File: src/rtl/rv32_hazard_scoreboard_if.sv
// -----------------------------------------------------------------------------
// rv32_hazard_scoreboard_if
// Bundles the decode-side signals of the in-order hazard scoreboard.
//
// Parameters:
//   NUM_READ   - register-file read ports checked per instruction
//   NUM_STAGES - tracked stages after decode
//   SEL_W      - width of latency and bypass-select fields
//
// Signals (direction seen from the scoreboard, i.e. the slave modport):
//   stop        in   pipeline freeze; slots hold, no issue accepted
//   flush       in   kill the instruction entering slot 1, invalidate slot 1
//   issue_valid in   decode holds a real instruction
//   issue_wr    in   instruction writes rd
//   issue_rd    in   destination register
//   issue_lat   in   first slot index at which the result is forwardable
//   use_rs      in   per port: port reads a register
//   rs_addr     in   per port source register, port i at [5i+4:5i]
//   stall       out  decode must hold and inject a bubble
//   bypass_sel  out  per port: 0 = register file, k = forward from slot k
//   stall_count  out (only with RV32_SB_STATS_EN) saturating stall cycles
//   bypass_count out (only with RV32_SB_STATS_EN) saturating bypassed issues
// -----------------------------------------------------------------------------
interface rv32_hazard_scoreboard_if #(
  parameter int NUM_READ   = 3,
  parameter int NUM_STAGES = 3,
  parameter int SEL_W      = $clog2(NUM_STAGES + 1)
);

  logic                      stop;
  logic                      flush;
  logic                      issue_valid;
  logic                      issue_wr;
  logic [4:0]                issue_rd;
  logic [SEL_W-1:0]          issue_lat;
  logic [NUM_READ-1:0]       use_rs;
  logic [NUM_READ*5-1:0]     rs_addr;
  logic                      stall;
  logic [NUM_READ*SEL_W-1:0] bypass_sel;
`ifdef RV32_SB_STATS_EN
  logic [31:0]               stall_count;
  logic [31:0]               bypass_count;
`else
  // statistics outputs are not present in this build
`endif

  // Decoder side: drives the instruction, receives stall and bypass select.
  modport master (
    output stop, flush, issue_valid, issue_wr, issue_rd, issue_lat, use_rs, rs_addr,
    input  stall, bypass_sel
`ifdef RV32_SB_STATS_EN
    , input stall_count, bypass_count
`else
`endif
  );

  // Scoreboard side.
  modport slave (
    input  stop, flush, issue_valid, issue_wr, issue_rd, issue_lat, use_rs, rs_addr,
    output stall, bypass_sel
`ifdef RV32_SB_STATS_EN
    , output stall_count, bypass_count
`else
`endif
  );

endinterface

File: src/rtl/rv32_hazard_scoreboard.sv
// -----------------------------------------------------------------------------
// rv32_hazard_scoreboard
// In-order hazard scoreboard for the decode stage. One slot per downstream
// stage records {valid, rd, lat} of the instruction in that stage. Each cycle
// the decode-stage source registers are compared against every slot to produce
// a stall request and a per-port bypass source select (combinational).
//
// Ports:
//   clk    in  clock, rising edge
//   reset  in  asynchronous active-high reset, clears all slots
//   sb     rv32_hazard_scoreboard_if.slave (issue, lookup, stall, bypass_sel)
//
// Optional feature: define RV32_SB_STATS_EN to add saturating 32-bit
// stall_count and bypass_count outputs on the interface.
// -----------------------------------------------------------------------------
module rv32_hazard_scoreboard #(
  parameter int NUM_READ   = 3,
  parameter int NUM_STAGES = 3,
  parameter int SEL_W      = $clog2(NUM_STAGES + 1)
) (
  input logic                     clk,
  input logic                     reset,
  rv32_hazard_scoreboard_if.slave sb
);

  localparam logic [SEL_W-1:0] MAX_LAT = SEL_W'(NUM_STAGES);
  localparam logic [SEL_W-1:0] MIN_LAT = SEL_W'(1);

  // Slot state; index 1 is the decode/exec buffer, NUM_STAGES the last stage.
  logic [NUM_STAGES:1] valid_q, valid_d;
  logic [4:0]          rd_q  [1:NUM_STAGES];
  logic [4:0]          rd_d  [1:NUM_STAGES];
  logic [SEL_W-1:0]    lat_q [1:NUM_STAGES];
  logic [SEL_W-1:0]    lat_d [1:NUM_STAGES];

  // Lookup results.
  logic [NUM_READ-1:0]       port_active_s;
  logic [NUM_READ-1:0]       match_found_s;
  logic [NUM_READ-1:0]       port_stall_s;
  logic [SEL_W-1:0]          match_slot_s [NUM_READ];
  logic [SEL_W-1:0]          match_lat_s  [NUM_READ];
  logic [NUM_READ*SEL_W-1:0] bypass_sel_s;
  logic                      stall_s;

  // Issue path.
  logic [SEL_W-1:0] lat_clamp_s;
  logic             accept_s;
  logic             new_valid_s;

  // Per-port search for the youngest slot that writes the source register.
  always_comb begin
    port_active_s = {NUM_READ{1'b0}};
    match_found_s = {NUM_READ{1'b0}};
    for (int i = 0; i < NUM_READ; i++) begin
      match_slot_s[i]  = {SEL_W{1'b0}};
      match_lat_s[i]   = {SEL_W{1'b0}};
      port_active_s[i] = sb.use_rs[i] && (sb.rs_addr[i*5 +: 5] != 5'd0);
      // Walk from oldest to youngest so the last hit is the youngest writer.
      for (int k = NUM_STAGES; k >= 1; k--) begin
        if (valid_q[k] && (rd_q[k] == sb.rs_addr[i*5 +: 5])) begin
          match_found_s[i] = 1'b1;
          match_slot_s[i]  = SEL_W'(k);
          match_lat_s[i]   = lat_q[k];
        end else begin
          match_found_s[i] = match_found_s[i];
        end
      end
    end
  end

  // Forward when the youngest writer's result exists at its slot, else stall;
  // an older ready writer must not be used because its value is stale.
  always_comb begin
    bypass_sel_s = {(NUM_READ*SEL_W){1'b0}};
    port_stall_s = {NUM_READ{1'b0}};
    for (int i = 0; i < NUM_READ; i++) begin
      if (port_active_s[i] && match_found_s[i]) begin
        if (match_slot_s[i] >= match_lat_s[i]) begin
          bypass_sel_s[i*SEL_W +: SEL_W] = match_slot_s[i];
        end else begin
          port_stall_s[i] = 1'b1;
        end
      end else begin
        port_stall_s[i] = 1'b0;
      end
    end
    stall_s = |port_stall_s;
  end

  // Latency clamp and issue acceptance.
  always_comb begin
    if (sb.issue_lat == {SEL_W{1'b0}}) begin
      lat_clamp_s = MIN_LAT;
    end else if (sb.issue_lat >= MAX_LAT) begin
      lat_clamp_s = MAX_LAT;
    end else begin
      lat_clamp_s = sb.issue_lat;
    end
    accept_s    = sb.issue_valid & ~stall_s & ~sb.stop & ~sb.flush;
    // x0 is never a hazard, so writers to it enter as bubbles.
    new_valid_s = accept_s & sb.issue_wr & (sb.issue_rd != 5'd0);
  end

  // Slot shift register next state: advance unless frozen, flush kills slot 1.
  always_comb begin
    valid_d = valid_q;
    rd_d    = rd_q;
    lat_d   = lat_q;
    if (!sb.stop) begin
      for (int k = NUM_STAGES; k >= 2; k--) begin
        // A flushed slot 1 moves on as a bubble.
        valid_d[k] = (k == 2) ? (valid_q[k-1] & ~sb.flush) : valid_q[k-1];
        rd_d[k]    = rd_q[k-1];
        lat_d[k]   = lat_q[k-1];
      end
      valid_d[1] = new_valid_s;
      rd_d[1]    = sb.issue_rd;
      lat_d[1]   = lat_clamp_s;
    end else begin
      if (sb.flush) begin
        valid_d[1] = 1'b0;
      end else begin
        valid_d[1] = valid_q[1];
      end
    end
  end

  // Slot registers.
  always_ff @(posedge clk or posedge reset) begin
    if (reset) begin
      valid_q <= {NUM_STAGES{1'b0}};
      for (int k = 1; k <= NUM_STAGES; k++) begin
        rd_q[k]  <= 5'd0;
        lat_q[k] <= {SEL_W{1'b0}};
      end
    end else begin
      valid_q <= valid_d;
      rd_q    <= rd_d;
      lat_q   <= lat_d;
    end
  end

  assign sb.stall      = stall_s;
  assign sb.bypass_sel = bypass_sel_s;

`ifdef RV32_SB_STATS_EN
  logic [31:0] stall_count_q, stall_count_d;
  logic [31:0] bypass_count_q, bypass_count_d;

  // Saturating statistics counters next state.
  always_comb begin
    if (stall_s && !sb.stop && (stall_count_q != 32'hFFFF_FFFF)) begin
      stall_count_d = stall_count_q + 32'd1;
    end else begin
      stall_count_d = stall_count_q;
    end
    if (accept_s && (bypass_sel_s != {(NUM_READ*SEL_W){1'b0}}) &&
        (bypass_count_q != 32'hFFFF_FFFF)) begin
      bypass_count_d = bypass_count_q + 32'd1;
    end else begin
      bypass_count_d = bypass_count_q;
    end
  end

  // Statistics counter registers.
  always_ff @(posedge clk or posedge reset) begin
    if (reset) begin
      stall_count_q  <= 32'd0;
      bypass_count_q <= 32'd0;
    end else begin
      stall_count_q  <= stall_count_d;
      bypass_count_q <= bypass_count_d;
    end
  end

  assign sb.stall_count  = stall_count_q;
  assign sb.bypass_count = bypass_count_q;
`else
  // no statistics counters in this build
`endif

endmodule

File: src/flat_wrapper.sv
// flat-port wrapper written by rule: the top's interface ports become plain ports
module rv32_hazard_scoreboard_flat 
#(
  parameter int NUM_READ   = 3,
  parameter int NUM_STAGES = 3,
  parameter int SEL_W      = $clog2(NUM_STAGES + 1)
)
  (clk, reset, sb_stop, sb_flush, sb_issue_valid, sb_issue_wr, sb_issue_rd, sb_issue_lat, sb_use_rs, sb_rs_addr, sb_stall, sb_bypass_sel);
  rv32_hazard_scoreboard_if #(.NUM_READ(NUM_READ), .NUM_STAGES(NUM_STAGES), .SEL_W(SEL_W)) sb_i ();
  input logic clk;
  input logic reset;
  input wire logic [$bits(sb_i.stop)-1:0] sb_stop;
  input wire logic [$bits(sb_i.flush)-1:0] sb_flush;
  input wire logic [$bits(sb_i.issue_valid)-1:0] sb_issue_valid;
  input wire logic [$bits(sb_i.issue_wr)-1:0] sb_issue_wr;
  input wire logic [$bits(sb_i.issue_rd)-1:0] sb_issue_rd;
  input wire logic [$bits(sb_i.issue_lat)-1:0] sb_issue_lat;
  input wire logic [$bits(sb_i.use_rs)-1:0] sb_use_rs;
  input wire logic [$bits(sb_i.rs_addr)-1:0] sb_rs_addr;
  output wire logic [$bits(sb_i.stall)-1:0] sb_stall;
  output wire logic [$bits(sb_i.bypass_sel)-1:0] sb_bypass_sel;
  assign sb_i.stop = sb_stop;
  assign sb_i.flush = sb_flush;
  assign sb_i.issue_valid = sb_issue_valid;
  assign sb_i.issue_wr = sb_issue_wr;
  assign sb_i.issue_rd = sb_issue_rd;
  assign sb_i.issue_lat = sb_issue_lat;
  assign sb_i.use_rs = sb_use_rs;
  assign sb_i.rs_addr = sb_rs_addr;
  assign sb_stall = sb_i.stall;
  assign sb_bypass_sel = sb_i.bypass_sel;
  rv32_hazard_scoreboard #(.NUM_READ(NUM_READ), .NUM_STAGES(NUM_STAGES), .SEL_W(SEL_W)) u_core (.clk(clk), .reset(reset), .sb(sb_i));
endmodule
File: config.mk
export PLATFORM = ihp-sg13g2
export DESIGN_NAME = rv32_hazard_scoreboard_flat
export DESIGN_NICKNAME = d
export VERILOG_FILES = /design/src/rtl/rv32_hazard_scoreboard_if.sv /design/src/rtl/rv32_hazard_scoreboard.sv /design/src/flat_wrapper.sv
export SDC_FILE = /design/constraint.sdc
export NUM_CORES = 1
export LEC_CHECK = 0
export ABC_AREA = 1
export BUFFER_PORTS_ARGS = -buffer_cell sg13g2_buf_2
export CAP_MARGIN = 20
export CORE_UTILIZATION = 50
export DETAILED_ROUTE_END_ITERATION = 10
export HOLD_SLACK_MARGIN = 0.12
export PLACE_DENSITY = 0.82
export SETUP_SLACK_MARGIN = 0.5
export SYNTH_ARGS = -nofsm -noshare
export SYNTH_HDL_FRONTEND = slang
export SYNTH_SLANG_ARGS = --single-unit
export TNS_END_PERCENT = 20
File: constraint.sdc
create_clock -name clk -period 1.39 [get_ports clk]
set_clock_uncertainty 0.15 [all_clocks]
set_input_delay 0.0695 -clock clk [delete_from_list [all_inputs] [get_ports clk]]
set_output_delay 0.0695 -clock clk [all_outputs]
set_load 0.005 [all_outputs]
==> results of run 1 <==
logic make-up after synthesis:
| group | Yosys count |
|---|---|
| AO/OA/AOI/OAI | 35 |
| XOR/XNOR | 35 |
| multiplexers | 2 |
| buffers and inverters | 29 |
| AND/OR/NAND/NOR | 125 |
| flip-flops | 23 |
cells in the mapped netlist, types with 3 or more instances:
cell	count
a21oi_1	17
buf_1	3
dfrbpq_1	23
inv_1	20
inv_4	3
nand2_1	54
nand2_2	3
nand2b_1	3
nand3_1	19
nor2_1	25
nor2b_1	8
nor3_1	6
nor4_1	3
o21ai_1	16
xnor2_1	28
xor2_1	7
metal layers:
metal / up-vias / share of wire (%) / routed length [um]
Metal1: 987 / - / -
Metal2: 819 / 50 / 3820
Metal3: 75 / 45 / 3400
Metal4: 0 / 4.7 / 353
Metal5: - / 0 / 0
report_power, final:
group	internal, W	switching, W
Clock	0.000143	0.000153
Sequential	0.000973	0.0000593
Combinational	0.000175	0.000161
worst reg2reg max path, stage delays in order (launching register included):
cell and delay (ns):
dfrbpq_2 0.21, xnor2_1 0.10, nand2_1 0.07, nor2_1 0.08
nand3_1 0.14, buf_2 0.13, nand3_1 0.05, nor2_1 0.05
nor2b_2 0.05, nor2_2 0.05, nor2b_1 0.07, nor2_2 0.05
nand3_1 0.04, nand2_1 0.04
state kept, by name, summed over array words and instances, names as in the netlist:
name and cells:
u_core.valid_q 3, u_core.lat_q 5, u_core.rd_q 15
final timing paths:
check / from / end / slack (ns) / cells past startpoint
min in group asynchronous: reset / u_core.valid_q[2]$_DFFE_PP0N_ / 0.18 / 3
setup reg to reg: u_core.rd_q[14]$_DFFE_PP0N_ / u_core.valid_q[1]$_DFFE_PP0P_ / 0.02 / 13
max in group asynchronous: reset / u_core.rd_q[14]$_DFFE_PP0N_ / 0.72 / 3
hold / removal: sb_stop / u_core.rd_q[11]$_DFFE_PP0N_ / 0.08 / 4
hold reg to reg: u_core.lat_q[3]$_DFFE_PP0N_ / u_core.lat_q[3]$_DFFE_PP0N_ / 0.15 / 2
setup / recovery: u_core.rd_q[14]$_DFFE_PP0N_ / sb_stall / -0.17 / 13
layout make-up:
cell class	instances	area share (%)
clock inverter	1	0.130
timing repair buffer	83	19.7
sequential	23	27.7
multi-input combinational	197	46.8
clock buffer	6	1.91
inverter	25	3.77
metrics by stage:
step	instances	TNS, ns
after global routing	335	-1.94
after CTS	325	-0.851
after detailed placement	296	-0.00425
after floorplan	249	0
after global placement	296	0
final	335	-0.923
what timing repair did:
item | CTS | global route
setup buffers | 10 | 8
hold buffers | 12 | 2
gates resized for setup | 14 | 16
pin swaps | 10 | 12
hold endpoints to repair | 14 | 6
endpoints found under the setup margin | 8 | 29
==> impl_metrics.tcl, run 1 <==
set metrics [dict create \
    arrival_ns 1.34 \
    dr.first_iter.drc_count 120 \
    worstSetupPathType "flip-flop to primary output" \
    syn_to_final_growth_pct 30.6 \
    ys_ff_latch 23 \
    synth_cells 249 \
    synth_comb_area_leader "simple AND/OR/NAND/NOR gates" \
    final_cell_mix "nand2_1, buf_2, xnor2_1" \
    synth.area.mux_share_pct 1.13 \
    violations "negative setup slack" \
    use_metal2_pct 20.2 \
    fin_ws_ns -0.168 \
    path_buf_inv 2 \
    busiest_layer "Metal2" \
    hpwl_um 5600 \
    initial_utilization_pct 53.2 \
    ys_types 22 \
    slew_headroom_pct 90.4 \
    grt_pass1_vias 1919 \
    post-route-util_pct 69.5 \
    synth_xor_area_share_pct 15.9 \
    hold_ws_ns 0.0825 \
    dieArea_mm2 0.0132 \
    required_ns 1.17 \
    powerDensity_mw_per_mm2 398 \
    metal4_usage_pct 0.403 \
    dr.pass1.iters 4 \
    n_antenna_cell 0 \
    drv_fanout 0 \
    cp-end-kind "primary output" \
    ir_worst_vdd_v 0.00834 \
    synth_compound_gate_area_share_pct 10.2 \
    num-fill-cells 320 \
    fin_area_mm2 0.00418 \
    total_power_w 0.00166 \
    yosysTopAreaCellShare_pct 35.2 \
    grt_use_metal3_pct 13.0 \
    multi_input_area_mm2 0.00196 \
    syn_area_per_cell_um2 12.9 \
    yosys_warnings 1 \
    fp-row-count 20 \
    tightest_slew_ns 0.240 \
    drive_above_1_share_pct 29.3 \
    wl_per_cell_um 22.6 \
    root_buffer "buf_4" \
    viasPerCell 5.61 \
    io_buffers 37 \
    clkTransAtPathRegs_ns 0.04 \
    drc 0 \
    min_period_ns 1.56 \
    die_w_um 115 \
    startpoint_type "flip-flop" \
    cpLargestDelayFamily "simple AND/OR/NAND/NOR gates" \
    fin_nets 366 \
    wl_um 7580 \
    synth_nets 280 \
    cp_slowest_cell "dfrbpq_2" \
    seq_area_mm2 0.00116 \
    gp_congestion 0.530 \
    grt_max_degree 9 \
    cp_max_fo 4 \
    final_common_cell "nand2_1" \
    numCtsBuffers 5 \
    gr-total-overflow 0 \
    max_clock_freq_ghz 0.642 \
    clockBufferDepth 2 \
    synth_area_mm2 0.00320 \
    p_leak_nw 138 \
    clkLatencyLatePin_ns 0.20 \
    taps 0 \
    critical_path.cell_chain "xnor2_1, nand2_1, nor2_1, nand3_1, buf_2, nand3_1, nor2_1, nor2b_2, nor2_2, nor2b_1, nor2_2, nand2_2, buf_2" \
    finalSetupViolCount 7 \
    antenna_found_initial 0 \
    grt_pass1_wl_um 11700 \
    cpPeakStageDelay_ns 0.21 \
    finalHoldViolCount 0 \
    core-area_mm2 0.00602 \
    synthFlopType "dfrbpq_1" \
    routed-via-count 1881 \
    cap_violations 0 \
    synthSimpleGateAreaFrac_pct 31.6 \
    status "complete, but fails checks" \
    ys_seq_area_share_pct 35.2 \
    htreeDepth 2 \
    synth.largest_area_cell "dfrbpq_1" \
    io_pins 38 \
    post_dp_cell_area_mm2 0.00363 \
    fin_crit_sh_pct 112 \
    grt_use_total_pct 8.17 \
    die_h_um 115 \
    rsz0062_at_grt "yes" \
    cts_tree "built" \
    slew_violations 0 \
    ant_nets 0 \
    hold_class "input port to flip-flop" \
    post-place-ws_ns -0.00425 \
    synth_area_leaders "dfrbpq_1, xnor2_1, nand2_1" \
    clkSinkCount 23 \
]
No activity file was read; power rests on OpenSTA's default activity.
==> run 2, diff against run 1 <==
CTS_CLUSTER_DIAMETER = 50   (was default)
clock period = 2 ns   (was 1.39 ns; I/O delays follow)
==> impl_metrics.tcl, run 2 (synthesized netlist as in run 1, its figures left out) <==
set metrics [dict create \
    antenna_found_initial 0 \
    grt_pass1_vias 1911 \
    pwr-share-seq_pct 62.3 \
    io_pins 38 \
    arrival_ns 1.42 \
    htreeDepth 2 \
    status "complete, no violations" \
    fp-row-count 20 \
    drv_fanout 0 \
    post-route-util_pct 69.1 \
    wl_per_cell_um 22.7 \
    hold_depth 2 \
    rr_startpoint "u_core.rd_q[7]$_DFFE_PP0N_" \
    fin_cells 333 \
    dr_wl_metal4_um 302 \
    wl_metal2_um 3900 \
    ir_worst_vdd_v 0.00199 \
    slew_violations 0 \
    top_regs "u_core.rd_q: 15 flops, u_core.lat_q: 5 flops, u_core.valid_q: 3 flops" \
    fin_crit_sh_pct 83.7 \
    drive_above_1_share_pct 23.1 \
    final_common_cell "nand2_1" \
    p_int_w 0.000891 \
    min_period_ns 1.67 \
    grt_pass1_wl_um 12200 \
    hold_class "flip-flop to flip-flop" \
    dr.first_iter.drc_count 118 \
    largest_reg_flops 15 \
    required_ns 1.75 \
    switching_share_pct 22.0 \
    cts_tree "built" \
    fin_nets 365 \
    clkTransAtPathRegs_ns 0.04 \
    finalSetupViolCount 0 \
    clkSinkCount 23 \
    powerDensity_mw_per_mm2 275 \
    grt_max_degree 9 \
    final_cell_mix "nand2_1, buf_2, xnor2_1" \
    wl_um 7550 \
    dieArea_mm2 0.0132 \
    reg2reg_to "u_core.valid_q[1]$_DFFE_PP0P_" \
    die_h_um 115 \
    critical_path.cell_chain "inv_4, nand2_1, nand2_2, nor2_2, nand3_1, nand2_1, nand3_1, nor2_2, nor2b_2, nor2_2, nand2_2, a21oi_2, buf_2" \
    wl_metal3_um 3350 \
    n_antenna_cell 0 \
    tightest_slew_ns 0.221 \
    routed-via-count 1869 \
    rsz0062_at_grt "yes" \
    rrSetupSlack_ns 0.54 \
    dp.cells 291 \
    min_to "u_core.lat_q[3]$_DFFE_PP0N_" \
    cpPeakStageDelay_ns 0.22 \
    die_w_um 115 \
    viasPerCell 5.61 \
    core-area_mm2 0.00602 \
    startpoint_type "flip-flop" \
    worstSetupPathType "flip-flop to primary output" \
    path_common_cell "nor2_2" \
    cp_max_fo 4 \
    grt_use_total_pct 8.49 \
    initial_utilization_pct 53.2 \
    slew_headroom_pct 91.2 \
    power.switching_w 0.000251 \
    p_clk_share_pct 16.9 \
    cp_slowest_cell "dfrbpq_2" \
    cp-end-kind "primary output" \
    drc 0 \
    io_buffers 37 \
    clockBufferDepth 2 \
    finalHoldViolCount 0 \
    clkLatencyLatePin_ns 0.19 \
    root_buffer "buf_4" \
    syn_to_final_growth_pct 29.8 \
    ant_nets 0 \
    numCtsBuffers 5 \
    p_leak_nw 142 \
    max_clock_freq_ghz 0.597 \
    num-fill-cells 308 \
    combPwrFrac_pct 20.7 \
    fin_tns_setup_ns 0 \
    cap_violations 0 \
    gp_congestion 0.533 \
    taps 0 \
    rr_worst_depth 14 \
    gr-total-overflow 0 \
    largest-register "u_core.rd_q" \
    dr.pass1.iters 4 \
    hpwl_um 5600 \
    hold_start "u_core.lat_q[3]$_DFFE_PP0N_" \
]
[run 2: cell types whose count changed in the layout (fill, tap and decap cells not counted), sizes merged]
cell / previous run / this run
buf: 76 / 68
dlygate4sd3: 13 / 19
[run 2: how the worst max path moves through the flow]
stage                           startpoint                             to  slack [ns]  cells after the start
4_1_cts         u_core.rd_q[9]$_DFFE_PP0N_               sb_bypass_sel[0]        0.37                     11
3_3_place_gp    u_core.rd_q[6]$_DFFE_PP0N_               sb_bypass_sel[3]        0.55                     11
2_1_floorplan  u_core.rd_q[14]$_DFFE_PP0N_  u_core.valid_q[1]$_DFFE_PP0P_        0.75                     12
3_5_place_dp    u_core.rd_q[6]$_DFFE_PP0N_               sb_bypass_sel[0]        0.48                     13
5_1_grt         u_core.rd_q[6]$_DFFE_PP0N_               sb_bypass_sel[2]        0.21                     13
6_report        u_core.rd_q[7]$_DFFE_PP0N_               sb_bypass_sel[0]        0.33                     13
[run 2: power groups by stage]
stage / Clock, W / Sequential, W / Combinational, W
floorplan: 0 / 0.000701 / 0.000130
global placement: 0 / 0.000715 / 0.000182
detailed placement: 0 / 0.000717 / 0.000186
CTS: 0.000199 / 0.000711 / 0.000231
global route: 0.000217 / 0.000717 / 0.000260
finish: 0.000194 / 0.000712 / 0.000237
[run 2: area by class of cell]
| type | count | area (um2) | share of cell area (%) |
|---|---|---|---|
| repair buffers | 82 | 862 | 20.7 |
| clock inverters | 1 | 5.44 | 0.131 |
| flip-flops and latches | 23 | 1140 | 27.4 |
| inverters | 25 | 156 | 3.75 |
| clock buffers | 5 | 72.6 | 1.74 |
| multi-input cells | 197 | 1920 | 46.2 |
[run 2: metrics by stage]
stage	hold slack, ns	setup slack (ns)	total power (W)	instance area, um2
6_report	0.141	0.326	0.00114	4160
4_1_cts	0.134	0.369	0.00114	4150
3_3_place_gp	0.129	0.547	0.000897	3570
2_1_floorplan	0.0574	0.754	0.000832	3200
3_5_place_dp	0.132	0.483	0.000903	3570
5_1_grt	0.165	0.213	0.00119	4160
[run 2: critical path, delay by kind of cell (launching register included)]
kind	cells	cell delay [ns]
and+or+nand+nor	10	0.80
DFF	1	0.22
buffers and inverters	2	0.13
AOI/OAI and AO/OA	1	0.08
[run 2: metal layers]
layer / GRT usage, % / up-vias / part of all wire (%)
Metal5: 0 / - / 0
Metal4: 0 / 0 / 4.0
Metal3: 13.0 / 58 / 44
Metal2: 22.0 / 828 / 52
Metal1: - / 983 / -
[run 2: what timing repair did]
| action | CTS | global route |
|---|---|---|
| pin swaps | 6 | 3 |
| gates cloned | 0 | 0 |
| setup endpoints to repair | 8 | 9 |
| hold buffers | 19 | 0 |
| gates resized for setup | 18 | 0 |
| endpoints found under the hold margin | 13 | 0 |
| setup buffers | 16 | 1 |
==> run 3, diff against run 2 <==
PLACE_DENSITY = 0.85   (was 0.82)
clock period = 1.4 ns   (was 2 ns; I/O delays follow)
==> impl_metrics.tcl, run 3 (synthesized netlist as in run 1, its figures left out) <==
set metrics [dict create \
    status "complete, but fails checks" \
    violations "negative hold slack, negative setup slack" \
    finalSetupViolCount 8 \
    gp_congestion 0.527 \
    post-route-util_pct 70.8 \
    tightest_slew_ns 0.219 \
    required_ns 1.33 \
    wl_um 7530 \
    path_buf_inv 4 \
    cpPeakStageDelay_ns 0.21 \
    antenna_found_initial 0 \
    grt_pass1_vias 1906 \
    dieArea_mm2 0.0132 \
    post-place-ws_ns 0.0139 \
    drive_above_1_share_pct 30.1 \
    fin_crit_sh_pct 115 \
    p_leak_nw 136 \
    cp_max_fo 5 \
    arrival_ns 1.53 \
    cts_tree "built" \
    cap_violations 0 \
    root_buffer "buf_4" \
    viasPerCell 5.54 \
    largest-register "u_core.rd_q" \
    drc 0 \
    n_antenna_cell 0 \
    cp.depth 15 \
    dr.pass1.iters 4 \
    final_common_cell "buf_2" \
    cp-end-kind "flip-flop" \
    wl_metal3_um 3380 \
    powerDensity_mw_per_mm2 392 \
    top_regs "u_core.rd_q: 15 flops, u_core.lat_q: 5 flops, u_core.valid_q: 3 flops" \
    max_clock_freq_ghz 0.622 \
    hold_depth 5 \
    final_cell_mix "buf_2, nand2_1, buf_1" \
    clockBufferDepth 2 \
    num-fill-cells 309 \
    largest_reg_flops 15 \
    io_pins 38 \
    hold_ws_ns -0.0192 \
    ir_worst_vdd_v 0.00598 \
    min_period_ns 1.61 \
    slew_violations 0 \
    initial_utilization_pct 53.2 \
    total_power_w 0.00167 \
    grt_use_total_pct 7.95 \
    wl_metal2_um 3720 \
    taps 0 \
    die_h_um 115 \
    startpoint_type "flip-flop" \
    fp-row-count 20 \
    cp_slowest_cell "dfrbpq_2" \
    core-area_mm2 0.00602 \
    finalHoldViolCount 1 \
    slew_headroom_pct 91.2 \
    grt_pass1_wl_um 11600 \
    routed-via-count 1918 \
    clkTransAtPathRegs_ns 0.04 \
    clkLatencyLatePin_ns 0.19 \
    fin_nets 376 \
    grt_max_degree 9 \
    path_common_cell "buf_1" \
    ant_nets 0 \
    rsz0062_at_grt "yes" \
    drv_fanout 0 \
    hpwl_um 5470 \
    syn_to_final_growth_pct 33.2 \
    io_buffers 37 \
    numCtsBuffers 5 \
    dr_wl_metal4_um 429 \
    htreeDepth 2 \
    wl_per_cell_um 21.7 \
    worstSetupPathType "flip-flop to flip-flop" \
    dr.first_iter.drc_count 171 \
    hold_class "input port to flip-flop" \
    gr-total-overflow 0 \
    cpLargestDelayFamily "simple AND/OR/NAND/NOR gates" \
    die_w_um 115 \
    fin_ws_ns -0.208 \
    rr_worst_depth 15 \
    critical_path.cell_chain "buf_8, xnor2_1, nand2_1, nor2b_2, nand2_2, a21oi_2, nand3_1, nand2_2, a21oi_2, nor2_2, buf_1, buf_1, buf_1, nand3_1, nand2_1" \
    clkSinkCount 23 \
]
-- run 3: worst min-delay path, stage by stage --
cell and delay (ns):
buf_2 0.06, nand2_1 0.03, nor3_1 0.05, nand3_1 0.05
nand2_1 0.04
-- run 3: per-stage QoR --
stage | std cells | setup TNS (ns) | instance area (um2) | hold WS (ns)
after global placement | 293 | 0 | 3600 | 0.0993
after global routing | 346 | -2.45 | 4270 | -0.00420
after detailed placement | 293 | 0 | 3600 | 0.102
after CTS | 327 | -0.929 | 4040 | -0.0239
after floorplan | 249 | 0 | 3220 | 0.0274
final | 346 | -1.53 | 4270 | -0.0192
-- run 3: layout make-up --
type | instances | area (um2) | area share, %
Multi-Input combinational cell | 197 | 1970 | 46.0
Sequential cell | 23 | 1160 | 27.1
Timing Repair Buffer | 93 | 896 | 21.0
Clock buffer | 7 | 87.1 | 2.04
Inverter | 25 | 158 | 3.70
Clock inverter | 1 | 5.44 | 0.128
-- run 3: final timing paths --
check,startpoint,end,slack (ns)
worst max-delay path,u_core.rd_q[9]$_DFFE_PP0N_,u_core.valid_q[1]$_DFFE_PP0P_,-0.21
worst min-delay path,sb_issue_wr,u_core.valid_q[1]$_DFFE_PP0P_,-0.02
worst max register to register,u_core.rd_q[9]$_DFFE_PP0N_,u_core.valid_q[1]$_DFFE_PP0P_,-0.21
worst min register to register,u_core.lat_q[4]$_DFFE_PP0N_,u_core.lat_q[2]$_DFFE_PP0N_,0.15
max in group asynchronous,reset,u_core.rd_q[5]$_DFFE_PP0N_,0.58
min in group asynchronous,reset,u_core.rd_q[11]$_DFFE_PP0N_,0.14
-- run 3: metal layers --
| layer | GRT usage (%) | share of wire (%) | vias to the layer above |
|---|---|---|---|
| Metal5 | 0 | 0 | - |
| Metal4 | 0 | 5.7 | 0 |
| Metal3 | 12.6 | 45 | 65 |
| Metal2 | 20.1 | 49 | 843 |
| Metal1 | - | - | 1010 |
-- run 3: repair_timing --
item | CTS | global route
gates resized for setup | 14 | 19
hold buffers | 11 | 1
setup buffers | 15 | 18
hold endpoints to repair | 23 | 4
cloned | 0 | 0
pin swaps | 8 | 12
setup endpoints to repair | 8 | 30
-- run 3: where the power goes --
group / total (W) / switching (W) / internal [W]
combinational: 0.000357 / 0.000170 / 0.000187
clock: 0.000299 / 0.000149 / 0.000150
sequential: 0.00102 / 0.0000528 / 0.000965
